## src/rtl/control_hazard_unit.sv

```systemverilog
// Purpose : RV32I D->E control stage with optional M decode, load-use hazard detection
//           and a mul/div E-stage occupancy FSM; owns the E control register and F/D/E stalls.
// Latency : D->E control 1 cycle; ImmSrc_d combinational; M ops hold E for MUL/DIV_CYCLES.
// Backpr. : ext_stall freezes E and the FSM; stall_* are combinational hold requests to F/D/E.
// Ports   : clk/rst (sync, active-high); valid_d, op, funct3, funct7, rs1_d, rs2_d, rd_d from D;
//           flush_e squashes the next E load; *_e registered controls; md_busy = FSM not IDLE.
module control_hazard_unit #(
   parameter int ENABLE_M   = 1,
   parameter int MUL_CYCLES = 3,
   parameter int DIV_CYCLES = 8
) (
   input  logic       clk,
   input  logic       rst,
   input  logic       valid_d,
   input  logic [6:0] op,
   input  logic [2:0] funct3,
   input  logic [6:0] funct7,
   input  logic [4:0] rs1_d,
   input  logic [4:0] rs2_d,
   input  logic [4:0] rd_d,
   input  logic       flush_e,
   input  logic       ext_stall,
   output logic [2:0] ImmSrc_d,
   output logic       RegWrite_e,
   output logic       MemWrite_e,
   output logic       ALUSrc_e,
   output logic       valid_e,
   output logic       illegal_e,
   output logic [1:0] ResultSrc_e,
   output logic [1:0] Jump_e,
   output logic [2:0] Branch_e,
   output logic [4:0] rd_e,
   output logic [4:0] ALUControl_e,
   output logic       stall_f,
   output logic       stall_d,
   output logic       stall_e,
   output logic       md_busy
);

   localparam int MAX_CYC = (MUL_CYCLES > DIV_CYCLES) ? MUL_CYCLES : DIV_CYCLES;
   localparam int CW      = (MAX_CYC > 1) ? $clog2(MAX_CYC) : 1;
   localparam logic [CW-1:0] MUL_LOAD = CW'(MUL_CYCLES - 1);
   localparam logic [CW-1:0] DIV_LOAD = CW'(DIV_CYCLES - 1);

   localparam logic [6:0] OP_R    = 7'b0110011;
   localparam logic [6:0] OP_I    = 7'b0010011;
   localparam logic [6:0] OP_LD   = 7'b0000011;
   localparam logic [6:0] OP_S    = 7'b0100011;
   localparam logic [6:0] OP_B    = 7'b1100011;
   localparam logic [6:0] OP_JALR = 7'b1100111;
   localparam logic [6:0] OP_JAL  = 7'b1101111;
   localparam logic [6:0] OP_LUI  = 7'b0110111;

   // Immediate formats seen by the D-stage extender.
   localparam logic [2:0] IMM_I = 3'b000;
   localparam logic [2:0] IMM_S = 3'b001;
   localparam logic [2:0] IMM_B = 3'b010;
   localparam logic [2:0] IMM_J = 3'b011;
   localparam logic [2:0] IMM_U = 3'b100;

   typedef enum logic {IDLE, MD_BUSY} state_t;

   state_t        r_state, w_state_nxt;
   logic [CW-1:0] r_cnt, w_cnt_nxt;

   logic       w_reg_write, w_mem_write, w_alu_src, w_illegal;
   logic       w_is_md, w_use_rs1, w_use_rs2;
   logic [1:0] w_result_src, w_jump;
   logic [2:0] w_branch, w_imm_src;
   logic [4:0] w_alu_ctrl;
   logic       w_load_use, w_lu_stall, w_md_hold, w_advance, w_load_md;
   logic [CW-1:0] w_md_load;

   // funct3 -> base ALU code; alt selects sub/sra.
   function automatic logic [4:0] alu_base(input logic [2:0] f3, input logic alt);
      logic [4:0] r;
      case (f3)
         3'b000:  r = alt ? 5'b00001 : 5'b00000;
         3'b001:  r = 5'b00101;
         3'b010:  r = 5'b01000;
         3'b011:  r = 5'b01001;
         3'b100:  r = 5'b00100;
         3'b101:  r = alt ? 5'b00110 : 5'b00111;
         3'b110:  r = 5'b00011;
         default: r = 5'b00010;
      endcase
      return r;
   endfunction

   // ---------------- D-stage decode ----------------
   always_comb begin
      w_reg_write  = 1'b0;
      w_mem_write  = 1'b0;
      w_alu_src    = 1'b0;
      w_result_src = 2'b00;
      w_jump       = 2'b00;
      w_branch     = 3'b000;
      w_alu_ctrl   = 5'b00000;
      w_imm_src    = IMM_I;
      w_illegal    = 1'b0;
      w_is_md      = 1'b0;
      w_use_rs1    = 1'b1;
      w_use_rs2    = 1'b0;
      case (op)
         OP_R: begin
            w_reg_write = 1'b1;
            w_use_rs2   = 1'b1;
            if (funct7 == 7'b0000001) begin
               if (ENABLE_M != 0) begin
                  w_is_md    = 1'b1;
                  w_alu_ctrl = {2'b10, funct3};
               end else begin
                  w_illegal  = 1'b1;
               end
            end else begin
               w_alu_ctrl = alu_base(funct3, funct7[5]);
            end
         end
         OP_I: begin
            w_reg_write = 1'b1;
            w_alu_src   = 1'b1;
            // Only shifts use funct7[5]; addi never becomes sub.
            w_alu_ctrl  = alu_base(funct3, (funct3 == 3'b101) && funct7[5]);
         end
         OP_LD: begin
            w_reg_write  = 1'b1;
            w_alu_src    = 1'b1;
            w_result_src = 2'b01;
         end
         OP_JALR: begin
            w_reg_write  = 1'b1;
            w_alu_src    = 1'b1;
            w_result_src = 2'b10;
            w_jump       = 2'b10;
         end
         OP_S: begin
            w_mem_write = 1'b1;
            w_alu_src   = 1'b1;
            w_imm_src   = IMM_S;
            w_use_rs2   = 1'b1;
         end
         OP_B: begin
            w_imm_src  = IMM_B;
            w_alu_ctrl = 5'b00001;
            w_use_rs2  = 1'b1;
            case (funct3)
               3'b000:  w_branch = 3'b001;
               3'b001:  w_branch = 3'b010;
               3'b010,
               3'b011:  w_illegal = 1'b1;
               default: w_branch = funct3;
            endcase
         end
         OP_LUI: begin
            w_reg_write  = 1'b1;
            w_result_src = 2'b11;
            w_imm_src    = IMM_U;
            w_use_rs1    = 1'b0;
         end
         OP_JAL: begin
            w_reg_write  = 1'b1;
            w_result_src = 2'b10;
            w_jump       = 2'b01;
            w_imm_src    = IMM_J;
            w_use_rs1    = 1'b0;
         end
         default: begin
            w_illegal = 1'b1;
         end
      endcase
   end

   assign ImmSrc_d = w_imm_src;

   // ---------------- hazards ----------------
   assign w_load_use = valid_e && (ResultSrc_e == 2'b01) && (rd_e != 5'd0) &&
                       ((w_use_rs1 && (rs1_d == rd_e)) || (w_use_rs2 && (rs2_d == rd_e)));
   // A flushed D slot is discarded anyway, so the load-use stall is not needed.
   assign w_lu_stall = w_load_use && !flush_e;
   assign w_md_hold  = (r_state == MD_BUSY) && (r_cnt != '0);
   assign w_advance  = !ext_stall && !w_md_hold;
   assign w_load_md  = valid_d && w_is_md && !w_illegal && !flush_e && !w_load_use;
   assign w_md_load  = funct3[2] ? DIV_LOAD : MUL_LOAD;

   assign stall_e = !rst && w_md_hold;
   assign stall_f = !rst && (w_md_hold || w_lu_stall);
   assign stall_d = stall_f;
   assign md_busy = (r_state == MD_BUSY);

   // ---------------- mul/div occupancy FSM ----------------
   // BUSY lasts N-1 cycles (all stalled); the last E cycle of the op is spent in IDLE.
   always_comb begin
      w_state_nxt = r_state;
      w_cnt_nxt   = r_cnt;
      if (ext_stall) begin
         w_state_nxt = r_state;
         w_cnt_nxt   = r_cnt;
      end else if (w_md_hold) begin
         w_cnt_nxt = r_cnt - CW'(1);
         if (r_cnt == CW'(1)) begin
            w_state_nxt = IDLE;
         end
      end else begin
         w_state_nxt = IDLE;
         w_cnt_nxt   = '0;
         if (w_load_md && (w_md_load != '0)) begin
            w_state_nxt = MD_BUSY;
            w_cnt_nxt   = w_md_load;
         end
      end
   end

   always_ff @(posedge clk) begin
      if (rst) begin
         r_state <= IDLE;
         r_cnt   <= '0;
      end else begin
         r_state <= w_state_nxt;
         r_cnt   <= w_cnt_nxt;
      end
   end

   // ---------------- E-stage control register ----------------
   always_ff @(posedge clk) begin
      if (rst) begin
         RegWrite_e   <= 1'b0;
         MemWrite_e   <= 1'b0;
         ALUSrc_e     <= 1'b0;
         valid_e      <= 1'b0;
         illegal_e    <= 1'b0;
         ResultSrc_e  <= 2'b00;
         Jump_e       <= 2'b00;
         Branch_e     <= 3'b000;
         rd_e         <= 5'd0;
         ALUControl_e <= 5'd0;
      end else if (w_advance) begin
         if (flush_e || w_load_use || !valid_d || w_illegal) begin
            RegWrite_e   <= 1'b0;
            MemWrite_e   <= 1'b0;
            ALUSrc_e     <= 1'b0;
            valid_e      <= 1'b0;
            // Only a real, unsquashed instruction can report illegal.
            illegal_e    <= valid_d && w_illegal && !flush_e && !w_load_use;
            ResultSrc_e  <= 2'b00;
            Jump_e       <= 2'b00;
            Branch_e     <= 3'b000;
            rd_e         <= 5'd0;
            ALUControl_e <= 5'd0;
         end else begin
            RegWrite_e   <= w_reg_write;
            MemWrite_e   <= w_mem_write;
            ALUSrc_e     <= w_alu_src;
            valid_e      <= 1'b1;
            illegal_e    <= 1'b0;
            ResultSrc_e  <= w_result_src;
            Jump_e       <= w_jump;
            Branch_e     <= w_branch;
            rd_e         <= rd_d;
            ALUControl_e <= w_alu_ctrl;
         end
      end
   end

endmodule
```

## config.mk

```make
export PLATFORM = ihp-sg13g2
export DESIGN_NAME = control_hazard_unit
export DESIGN_NICKNAME = d
export VERILOG_FILES = /design/src/rtl/control_hazard_unit.sv
export SDC_FILE = /design/constraint.sdc
export NUM_CORES = 1
export LEC_CHECK = 0
export BUFFER_PORTS_ARGS = -buffer_cell sg13g2_buf_2
export CORE_MARGIN = 22
export CORE_UTILIZATION = 30
export CTS_CLUSTER_DIAMETER = 60
export CTS_CLUSTER_SIZE = 4
export DETAILED_ROUTE_END_ITERATION = 16
export GPL_ROUTABILITY_DRIVEN = 0
export PLACE_DENSITY_LB_ADDON = 0.25
export SYNTH_ARGS = -nofsm -noshare
export SYNTH_HDL_FRONTEND = slang
export SYNTH_SLANG_ARGS = --single-unit
```

## constraint.sdc

```tcl
create_clock -name clk -period 1.55 [get_ports clk]
set_input_delay 0 -clock clk [delete_from_list [all_inputs] [get_ports clk]]
set_output_delay 0 -clock clk [all_outputs]
set_load 0.005 [all_outputs]
```

# --- Word level (Yosys, flattened, before mapping) ---
# Cells that the tools add are included.
totals:
  regBits: 26
  latchBits: 0
  ram_bits: 0
  romBits: 0
  in_bits: 37
  out_inout_bits: 29
  word_cells: 115
  mem_count: 0
classes:
  n_addsub: 1
  n_mul: 0
  div_mod_pow: 0
  order_cmp: 0
  eq_ne: 20
  n_shift: 0
  mux: 38
  bitwise: 1
  reduce_logical: 43
ops:
  columns: ["op", "count"]
  rows:
  - ["$pmux W4 S7", 2]
  - ["$eq A7 B6 Y1 const B", 3]
  - ["$eq A7 B7 Y1 const B", 3]
  - ["$mux W1", 20]
  - ["$logic_and A1 B1 Y1", 19]
  - ["$mux W3", 5]
  - ["$mux W5", 3]
  - ["$pmux W5 S3", 1]
  - ["$pmux W3 S4", 1]
  - ["$eq A5 B5 Y1", 2]
  - ["$eq A3 B3 Y1 const B", 3]
  - ["$pmux W3 S3", 1]
  - ["$eq A7 B1 Y1 const B", 1]
  - ["$eq A7 B2 Y1 const B", 1]
  - ["$eq A7 B5 Y1 const B", 1]
  - ["$logic_not A1 Y1", 7]
  - ["$reduce_or A7 Y1", 1]
  - ["$eq A3 B1 Y1 const B", 2]
  - ["$eq A3 B2 Y1 const B", 2]
  - ["$pmux W2 S3", 1]
  - ["$reduce_bool A3 Y1", 2]
  - ["$reduce_or A2 Y1", 3]
  - ["$reduce_or A6 Y1", 1]
  - ["$logic_or A1 B1 Y1", 5]
  - ["12 further kinds", 13]

# --- Depth between registers and ports, before layout ---
# Gate-level depths: netlist of the first run.
logic_depth:
  depth_word: 11
  ltp_mapped: 9
  ltp_nobuf: 6

# --- Least setup slack after synthesis of the first run ---
# OpenSTA, ideal clock, no wires.
synth_path:
  kind: "register -> register"
  from: "reg rd_e[0]"
  to: "reg Branch_e[1]"
  setup_ns: 0.127
  arrival_time_ns: 1.170
  required_time_ns: 1.423
  slack_ns: 0.253
  path_stages_with_launch: 10
  n_path_buf: 3
  synth_period_minus_slack_ns: 1.297
  cell_sequence: "dfrbpq_1 nor4_1 and2_1 nor4_1 a221oi_1 buf_2 nand3_1 buf_4 buf_8 o21ai_1"
synth_via:
  elab_chain_cells: 8
  elab_cells_between_ends: 12
  cone_classes: "eq/ne (2); mux (1); reduce/logical (9)"
synth_rtl:
  columns: ["item", "line", "text"]
  rows:
  - ["from (decl)", "32", "output logic [4:0] rd_e,"]
  - ["from (signal assigned)", "258", "rd_e <= rd_d;"]
  - ["$eq A5 B5 Y1", "177", "((w_use_rs1 && (rs1_d == rd_e)) || (w_use_rs2 && (rs2_d == rd_e)));"]
  - ["$logic_and A1 B1 Y1", "177", null]
  - ["$logic_or A1 B1 Y1", "177", null]
  - ["$logic_and A1 B1 Y1 *", "176", "assign w_load_use = valid_e && (ResultSrc_e == 2'b01) && (rd_e != 5'd0) &&"]
  - ["$logic_or A1 B1 Y1 * (3 in series)", "237", "if (flush_e || w_load_use || !valid_d || w_illegal) begin"]
  - ["$mux W3 *", "237", null]
  - ["to (signal assigned)", "257", "Branch_e <= w_branch;"]
  - ["to (decl)", "31", "output logic [2:0] Branch_e,"]
# Mark *: on every way between the ends. The rest lies on a longest branch, timed or not.
# A chain may end at the register's enable or synchronous reset.

# --- Final worst setup path of the first run ---
layout_path:
  from: "reg rd_e[2]"
  to: "out stall_d"
layout_via:
  elab_chain_cells: 7
  elab_cells_between_ends: 11
  cone_classes: "eq/ne (2); reduce/logical (9)"
layout_rtl:
  columns: ["item", "line", "text"]
  rows:
  - ["$eq A5 B5 Y1", "177", null]
  - ["$logic_and A1 B1 Y1", "177", null]
  - ["$logic_or A1 B1 Y1", "177", null]
  - ["$logic_and A1 B1 Y1 *", "176", null]
  - ["$logic_and A1 B1 Y1 *", "179", "assign w_lu_stall = w_load_use && !flush_e;"]
  - ["$logic_or A1 B1 Y1 *", "186", "assign stall_f = !rst && (w_md_hold || w_lu_stall);"]
  - ["$logic_and A1 B1 Y1 *", "186", null]
  - ["to (decl)", "35", "output logic stall_d,"]
# Marks and branches as above.

==> flow_summary.yaml, run 1 <==
outcome:
  status: "completed"
clocking:
  cts_inserted_buffers: 5
  cts_tree: "done"
  clk_latency_ns: 0.20
  clock-sinks: 26
  cts_setup_buffers: 0
  clk_path_buf_depth: 2
  cts_root_buffer: "buf_4"
  htreeDepth: 2
  clk_pin_slew_ns: 0.05
sta:
  rsz0062_at_grt: "no"
  worst_slew_pin_slew_ns: 0.304
  fin_hold_ws_ns: 0.0135
  fin_setup_tns_ns: 0
  drv_fanout: 0
  post-route-period-util: 0.915
  setup_viol: 0
  relSlewSlack: 0.879
  setup_slack_ns: 0.131
  min_period_ns: 1.42
  slew_viol_final: 0
  hold_viol_final: 0
  fmax_mhz: 705
  skew_ns: 0.00289
yosys:
  synth.distinct_cells: 27
  synth_comb_area_leader: "simple AND/OR/NAND/NOR gates"
  synth-compound-area-share: 0.178
  syn_area_per_cell_um2: 14.3
  synth-simple-area-share: 0.295
  synthMuxAreaShare: 0
  ys_seq_area_frac: 0.425
  synth_xor_area_frac: 0.0485
  yosys_warnings: 1
  ys_seq_elements: 26
  synthCells: 210
  synth_area_mm2: 0.00299
placed_design:
  dpl_cell_area_mm2: 0.00379
  portBuffers: 65
  pre_cts_ws_ns: 0.116
  hpwl_um: 6320
  dpl.cell_count: 307
setup_path:
  crit_fanout: 4
  worst-r2r-setup-slack_ns: 0.17
  r2r-start: "rd_e[2]"
  crit_path_start_kind: "register"
  cp.required_ns: 1.55
  r2r-end: "r_cnt[1]"
  worstPathArrival_ns: 1.42
  critPathKind: "register to primary output"
  end_kind: "primary output"
  reg2regPathDepth: 8
worst_hold_path:
  whs_endpoint: "r_cnt[0]"
  whs_path_depth: 2
  min_from: "ext_stall"
  hold_path_class: "primary input to register"
routing:
  ant_nets: 0
  drtPass1Iterations: 4
  vias: 1688
  drc: 0
  drtIter0Drc: 65
  vias_per_cell: 5.26
  wl_per_cell_um: 23.5
  drt-total-wl_um: 7560
final_layout:
  fin_area_mm2: 0.00400
  final_cell_mix: "buf_2 (68), o21ai_1 (29), nand2_1 (27)"
  drive_above_1_share: 0.231
  layout_commonest_cell: "buf_2"
  fill_cells: 662
  final_util: 0.410
  stdcell_count: 321
  syn_to_final_growth_pct: 33.8
  nNetsFinal: 358
  antennaDiodeCount: 0
global_route:
  globalRouteTotalUtil: 0.0515
  grt_pass1_vias: 1786
  grt_pass1_wl_um: 11500
  grt_max_degree: 9
  antenna_found_initial: 0
  overflow: 0
pwr:
  ir_worst_vdd_mv: 2.55
  finalPower_mw: 1.31
  powerDensity_mw_per_mm2: 327
  leakagePower_nw: 369
floorplan:
  nWellTaps: 0
  dieArea_mm2: 0.0207
  pin_count: 66
  start_util: 0.307
  fp.dieW_um: 144
  die_y_um: 144
  rows: 26
  placeableCoreArea_mm2: 0.00977
job:
  cap_violations: 0
-- cell type report --
type | count | area, um2 | share of cell area
clock inverter | 2 | 10.9 | 0.00272
clock buffer | 5 | 72.6 | 0.0181
tie | 26 | 189 | 0.0471
sequential | 26 | 1270 | 0.318
timing repair buffer | 86 | 811 | 0.203
inverter | 14 | 76.2 | 0.0190
multi-input combinational | 162 | 1570 | 0.392
-- synth_stat cells --
library cell	instances	area, um2
nand3_1	5	45.4
o21ai_1	29	263
nand2_1	27	196
inv_1	14	76.2
a21o_1	3	38.1
nor4_1	6	65.3
nand3b_1	6	76.2
nor3_1	5	45.4
a22oi_1	4	43.4
buf_8	1	23.6
a221oi_1	6	87.1
a21oi_1	11	99.8
dfrbpq_1	26	1270
buf_4	1	14.5
or3_1	3	38.1
tiehi	1	7.26
nor2_1	14	102
buf_2	1	9.07
nand4_1	5	54.4
nand2b_1	7	63.5
buf_1	4	29.0
and2_1	11	99.8
and3_1	2	25.4
xor2_1	2	29.0
nor2b_1	5	45.4
xnor2_1	8	116
or2_1	3	27.2
-- kinds of logic (layout without fill, tap and decap cells) --
group / after synthesis / after routing
AND/OR/NAND/NOR: 99 / 99
other: 1 / 26
buffers and inverters: 21 / 107
AO/OA/AOI/OAI: 53 / 53
flip-flops: 26 / 26
XOR/XNOR: 10 / 10
-- registers in the layout (all words and copies together) (netlist names) --
signal and flops:
ALUControl_e 5, ALUSrc_e 1, Branch_e 3, Jump_e 2, MemWrite_e 1, RegWrite_e 1, ResultSrc_e 2, illegal_e 1
md_busy 1, r_cnt 3, rd_e 5, valid_e 1
-- critical path: stages, from the launching register on --
cell      delay [ns]
dfrbpq_1        0.20
buf_1           0.14
xnor2_1         0.11
nand2_1         0.10
nor4_1          0.18
a22oi_1         0.13
o21ai_1         0.11
nor2b_1         0.14
buf_2           0.10
-- how the worst max path moves through the flow --
stage / cells past startpoint / endpoint / slack, ns / from
6_report: 8 / stall_d / 0.13 / rd_e[2]
5_1_grt: 8 / stall_d / 0.01 / rd_e[2]
4_1_cts: 7 / r_cnt[0] / 0.09 / rd_e[0]
3_5_place_dp: 7 / r_cnt[0] / 0.12 / rd_e[0]
3_3_place_gp: 7 / r_cnt[0] / 0.14 / rd_e[0]
2_1_floorplan: 9 / Branch_e[1] / 0.25 / rd_e[0]
-- layer usage --
| layer | track usage | share of wire | vias up | routed length, um |
|---|---|---|---|---|
| Metal5 | 0 | 0 | - | 0 |
| Metal3 | 0.0816 | 0.45 | 18 | 3400 |
| Metal2 | 0.131 | 0.54 | 726 | 4110 |
| Metal4 | 0 | 0.0071 | 0 | 54 |
| Metal1 | - | - | 944 | - |
-- repair_timing --
item,4_1_cts,5_1_grt
endpoints found under the hold margin,8,0
setup endpoints to repair,0,18
hold buffers,7,0
gates resized for setup,0,4
-- where the power goes --
group	switching, mW	internal (mW)
registers	0.00186	0.906
logic	0.0638	0.0608
clock network	0.153	0.123
(Power assumes the default switching activity.)
==> run 2, diff against run 1 <==
--- a/config.mk
+++ b/config.mk
@@ -6,13 +6,13 @@
 export NUM_CORES = 1
 export LEC_CHECK = 0
 export BUFFER_PORTS_ARGS = -buffer_cell sg13g2_buf_2
-export CORE_MARGIN = 22
+export CORE_MARGIN = 20
 export CORE_UTILIZATION = 30
 export CTS_CLUSTER_DIAMETER = 60
 export CTS_CLUSTER_SIZE = 4
 export DETAILED_ROUTE_END_ITERATION = 16
 export GPL_ROUTABILITY_DRIVEN = 0
-export PLACE_DENSITY_LB_ADDON = 0.25
+export PLACE_DENSITY = 0.62
 export SYNTH_ARGS = -nofsm -noshare
 export SYNTH_HDL_FRONTEND = slang
 export SYNTH_SLANG_ARGS = --single-unit
==> constraint.sdc (replaced) <==
create_clock -name clk -period 1.55 [get_ports clk]
set_input_delay 0 -clock clk [delete_from_list [all_inputs] [get_ports clk]]
set_output_delay 0 -clock clk [all_outputs]
set_load 0.01 [all_outputs]
==> flow_summary.yaml, run 2 (synthesis results as in run 1) <==
pwr:
  finalPower_mw: 1.30
  p_seq_frac: 0.696
  switching_share: 0.166
  ir_worst_vdd_mv: 2.53
  powerDensity_mw_per_mm2: 327
  p_sw_uw: 216
  combinationalPowerShare: 0.094
  p_int_mw: 1.09
  leakagePower_nw: 348
  clkPwrFrac: 0.209
final_layout:
  final_util: 0.425
  drive_above_1_share: 0.231
  nNetsFinal: 357
  antennaDiodeCount: 0
  reg_top3: "ALUControl_e x5, rd_e x5"
  fin_area_mm2: 0.00399
  final_cell_mix: "buf_2 (66), o21ai_1 (29), nand2_1 (27)"
  layout_commonest_cell: "buf_2"
  fill_cells: 620
  syn_to_final_growth_pct: 33.4
sta:
  setup_viol: 0
  skew_ns: 0.00255
  fmax_mhz: 711
  fin_setup_tns_ns: 0
  relSlewSlack: 0.876
  fin_hold_ws_ns: 0.0103
  min_period_ns: 1.41
  slew_viol_final: 0
  rsz0062_at_grt: "no"
  post-route-period-util: 0.908
  worst_slew_pin_slew_ns: 0.310
  hold_viol_final: 0
  drv_fanout: 0
routing:
  drt-total-wl_um: 7500
  wl_per_cell_um: 23.4
  drc: 0
  drtIter0Drc: 68
  drtPass1Iterations: 4
  vias: 1735
  vias_per_cell: 5.42
  ant_nets: 0
clocking:
  clock-sinks: 26
  clk_pin_slew_ns: 0.05
  cts_inserted_buffers: 5
  clk_latency_ns: 0.20
  cts_tree: "done"
  clk_path_buf_depth: 2
  cts_root_buffer: "buf_4"
  htreeDepth: 2
global_route:
  overflow: 0
  grt_pass1_wl_um: 11300
  antenna_found_initial: 0
  grt_pass1_vias: 1760
  globalRouteTotalUtil: 0.0517
  grt_max_degree: 9
setup_path:
  max_stage_delay_ns: 0.20
  cp.required_ns: 1.55
  critPathKind: "register to primary output"
  crit_path_start_kind: "register"
  worstPathArrival_ns: 1.41
  path_cells: "buf_1, xnor2_1, nand3_1, nor4_2, a22oi_1, o21ai_1, nor2b_1, buf_2"
  slowest_stage: "dfrbpq_1"
  end_kind: "primary output"
  crit_fanout: 4
job:
  cap_violations: 0
outcome:
  status: "completed"
floorplan:
  dieArea_mm2: 0.0196
  start_util: 0.319
  nWellTaps: 0
  fp.dieW_um: 140
  placeableCoreArea_mm2: 0.00939
  pin_count: 66
  die_y_um: 140
  rows: 25
placed_design:
  dpl_cell_area_mm2: 0.00380
  hpwl_um: 6220
  portBuffers: 65
worst_hold_path:
  hold_path_class: "primary input to register"
## run 2: cell count changes in the layout (fill, tap and decap cells not counted), sizes merged
cell	change
buf	+1
dlygate4sd3	-2
## run 2: worst paths after layout
kind | slack (ns) | cells after the start | end | from
worst min-delay path | 0.01 | 2 | r_cnt[0] | ext_stall
worst max register to register | 0.17 | 8 | r_cnt[1] | rd_e[0]
worst min register to register | 0.29 | 2 | MemWrite_e | MemWrite_e
worst max-delay path | 0.14 | 8 | stall_f | rd_e[0]
## run 2: power by group through the flow
stage | Sequential, mW | Clock [mW] | Combinational (mW)
after floorplan | 0.921 | 0 | 0.0557
after global placement | 0.921 | 0 | 0.112
after detailed placement | 0.922 | 0 | 0.113
after CTS | 0.907 | 0.286 | 0.121
after global routing | 0.906 | 0.309 | 0.135
final | 0.908 | 0.273 | 0.123
## run 2: worst max-delay path: cells and delay by family, from the launching register on
| kind | cells | cell delay (ns) |
|---|---|---|
| compound gates | 2 | 0.23 |
| xor+xnor | 1 | 0.12 |
| buf+inv | 2 | 0.22 |
| flops | 1 | 0.20 |
| simple gates | 3 | 0.44 |
## run 2: metal layers
layer / up-vias / GRT usage / routed length (um)
Metal1: 944 / - / -
Metal5: - / 0 / 15
Metal4: 3 / 0 / 60
Metal2: 764 / 0.135 / 4320
Metal3: 24 / 0.0789 / 3100
## run 2: repair_timing
item | in CTS | in global routing
endpoints found under the setup margin | 0 | 17
gates resized for setup | 0 | 4
hold buffers | 5 | 0
setup buffers | 0 | 0
hold endpoints to repair | 5 | 0
## run 2: per-stage QoR
| stage | setup WS [ns] | cells |
|---|---|---|
| after floorplan | 0.236 | 235 |
| after global placement | 0.148 | 308 |
| after detailed placement | 0.0747 | 308 |
| after CTS | 0.0454 | 320 |
| after global routing | 0.0336 | 320 |
| final | 0.143 | 320 |
## run 2: cell type report
type / instances / area [um2] / area share
clock inverters: 2 / 10.9 / 0.00273
flip-flops and latches: 26 / 1270 / 0.319
inverters: 14 / 76.2 / 0.0191
multi-input cells: 162 / 1590 / 0.398
tie cells: 26 / 189 / 0.0473
repair buffers: 85 / 782 / 0.196
clock buffers: 5 / 72.6 / 0.0182
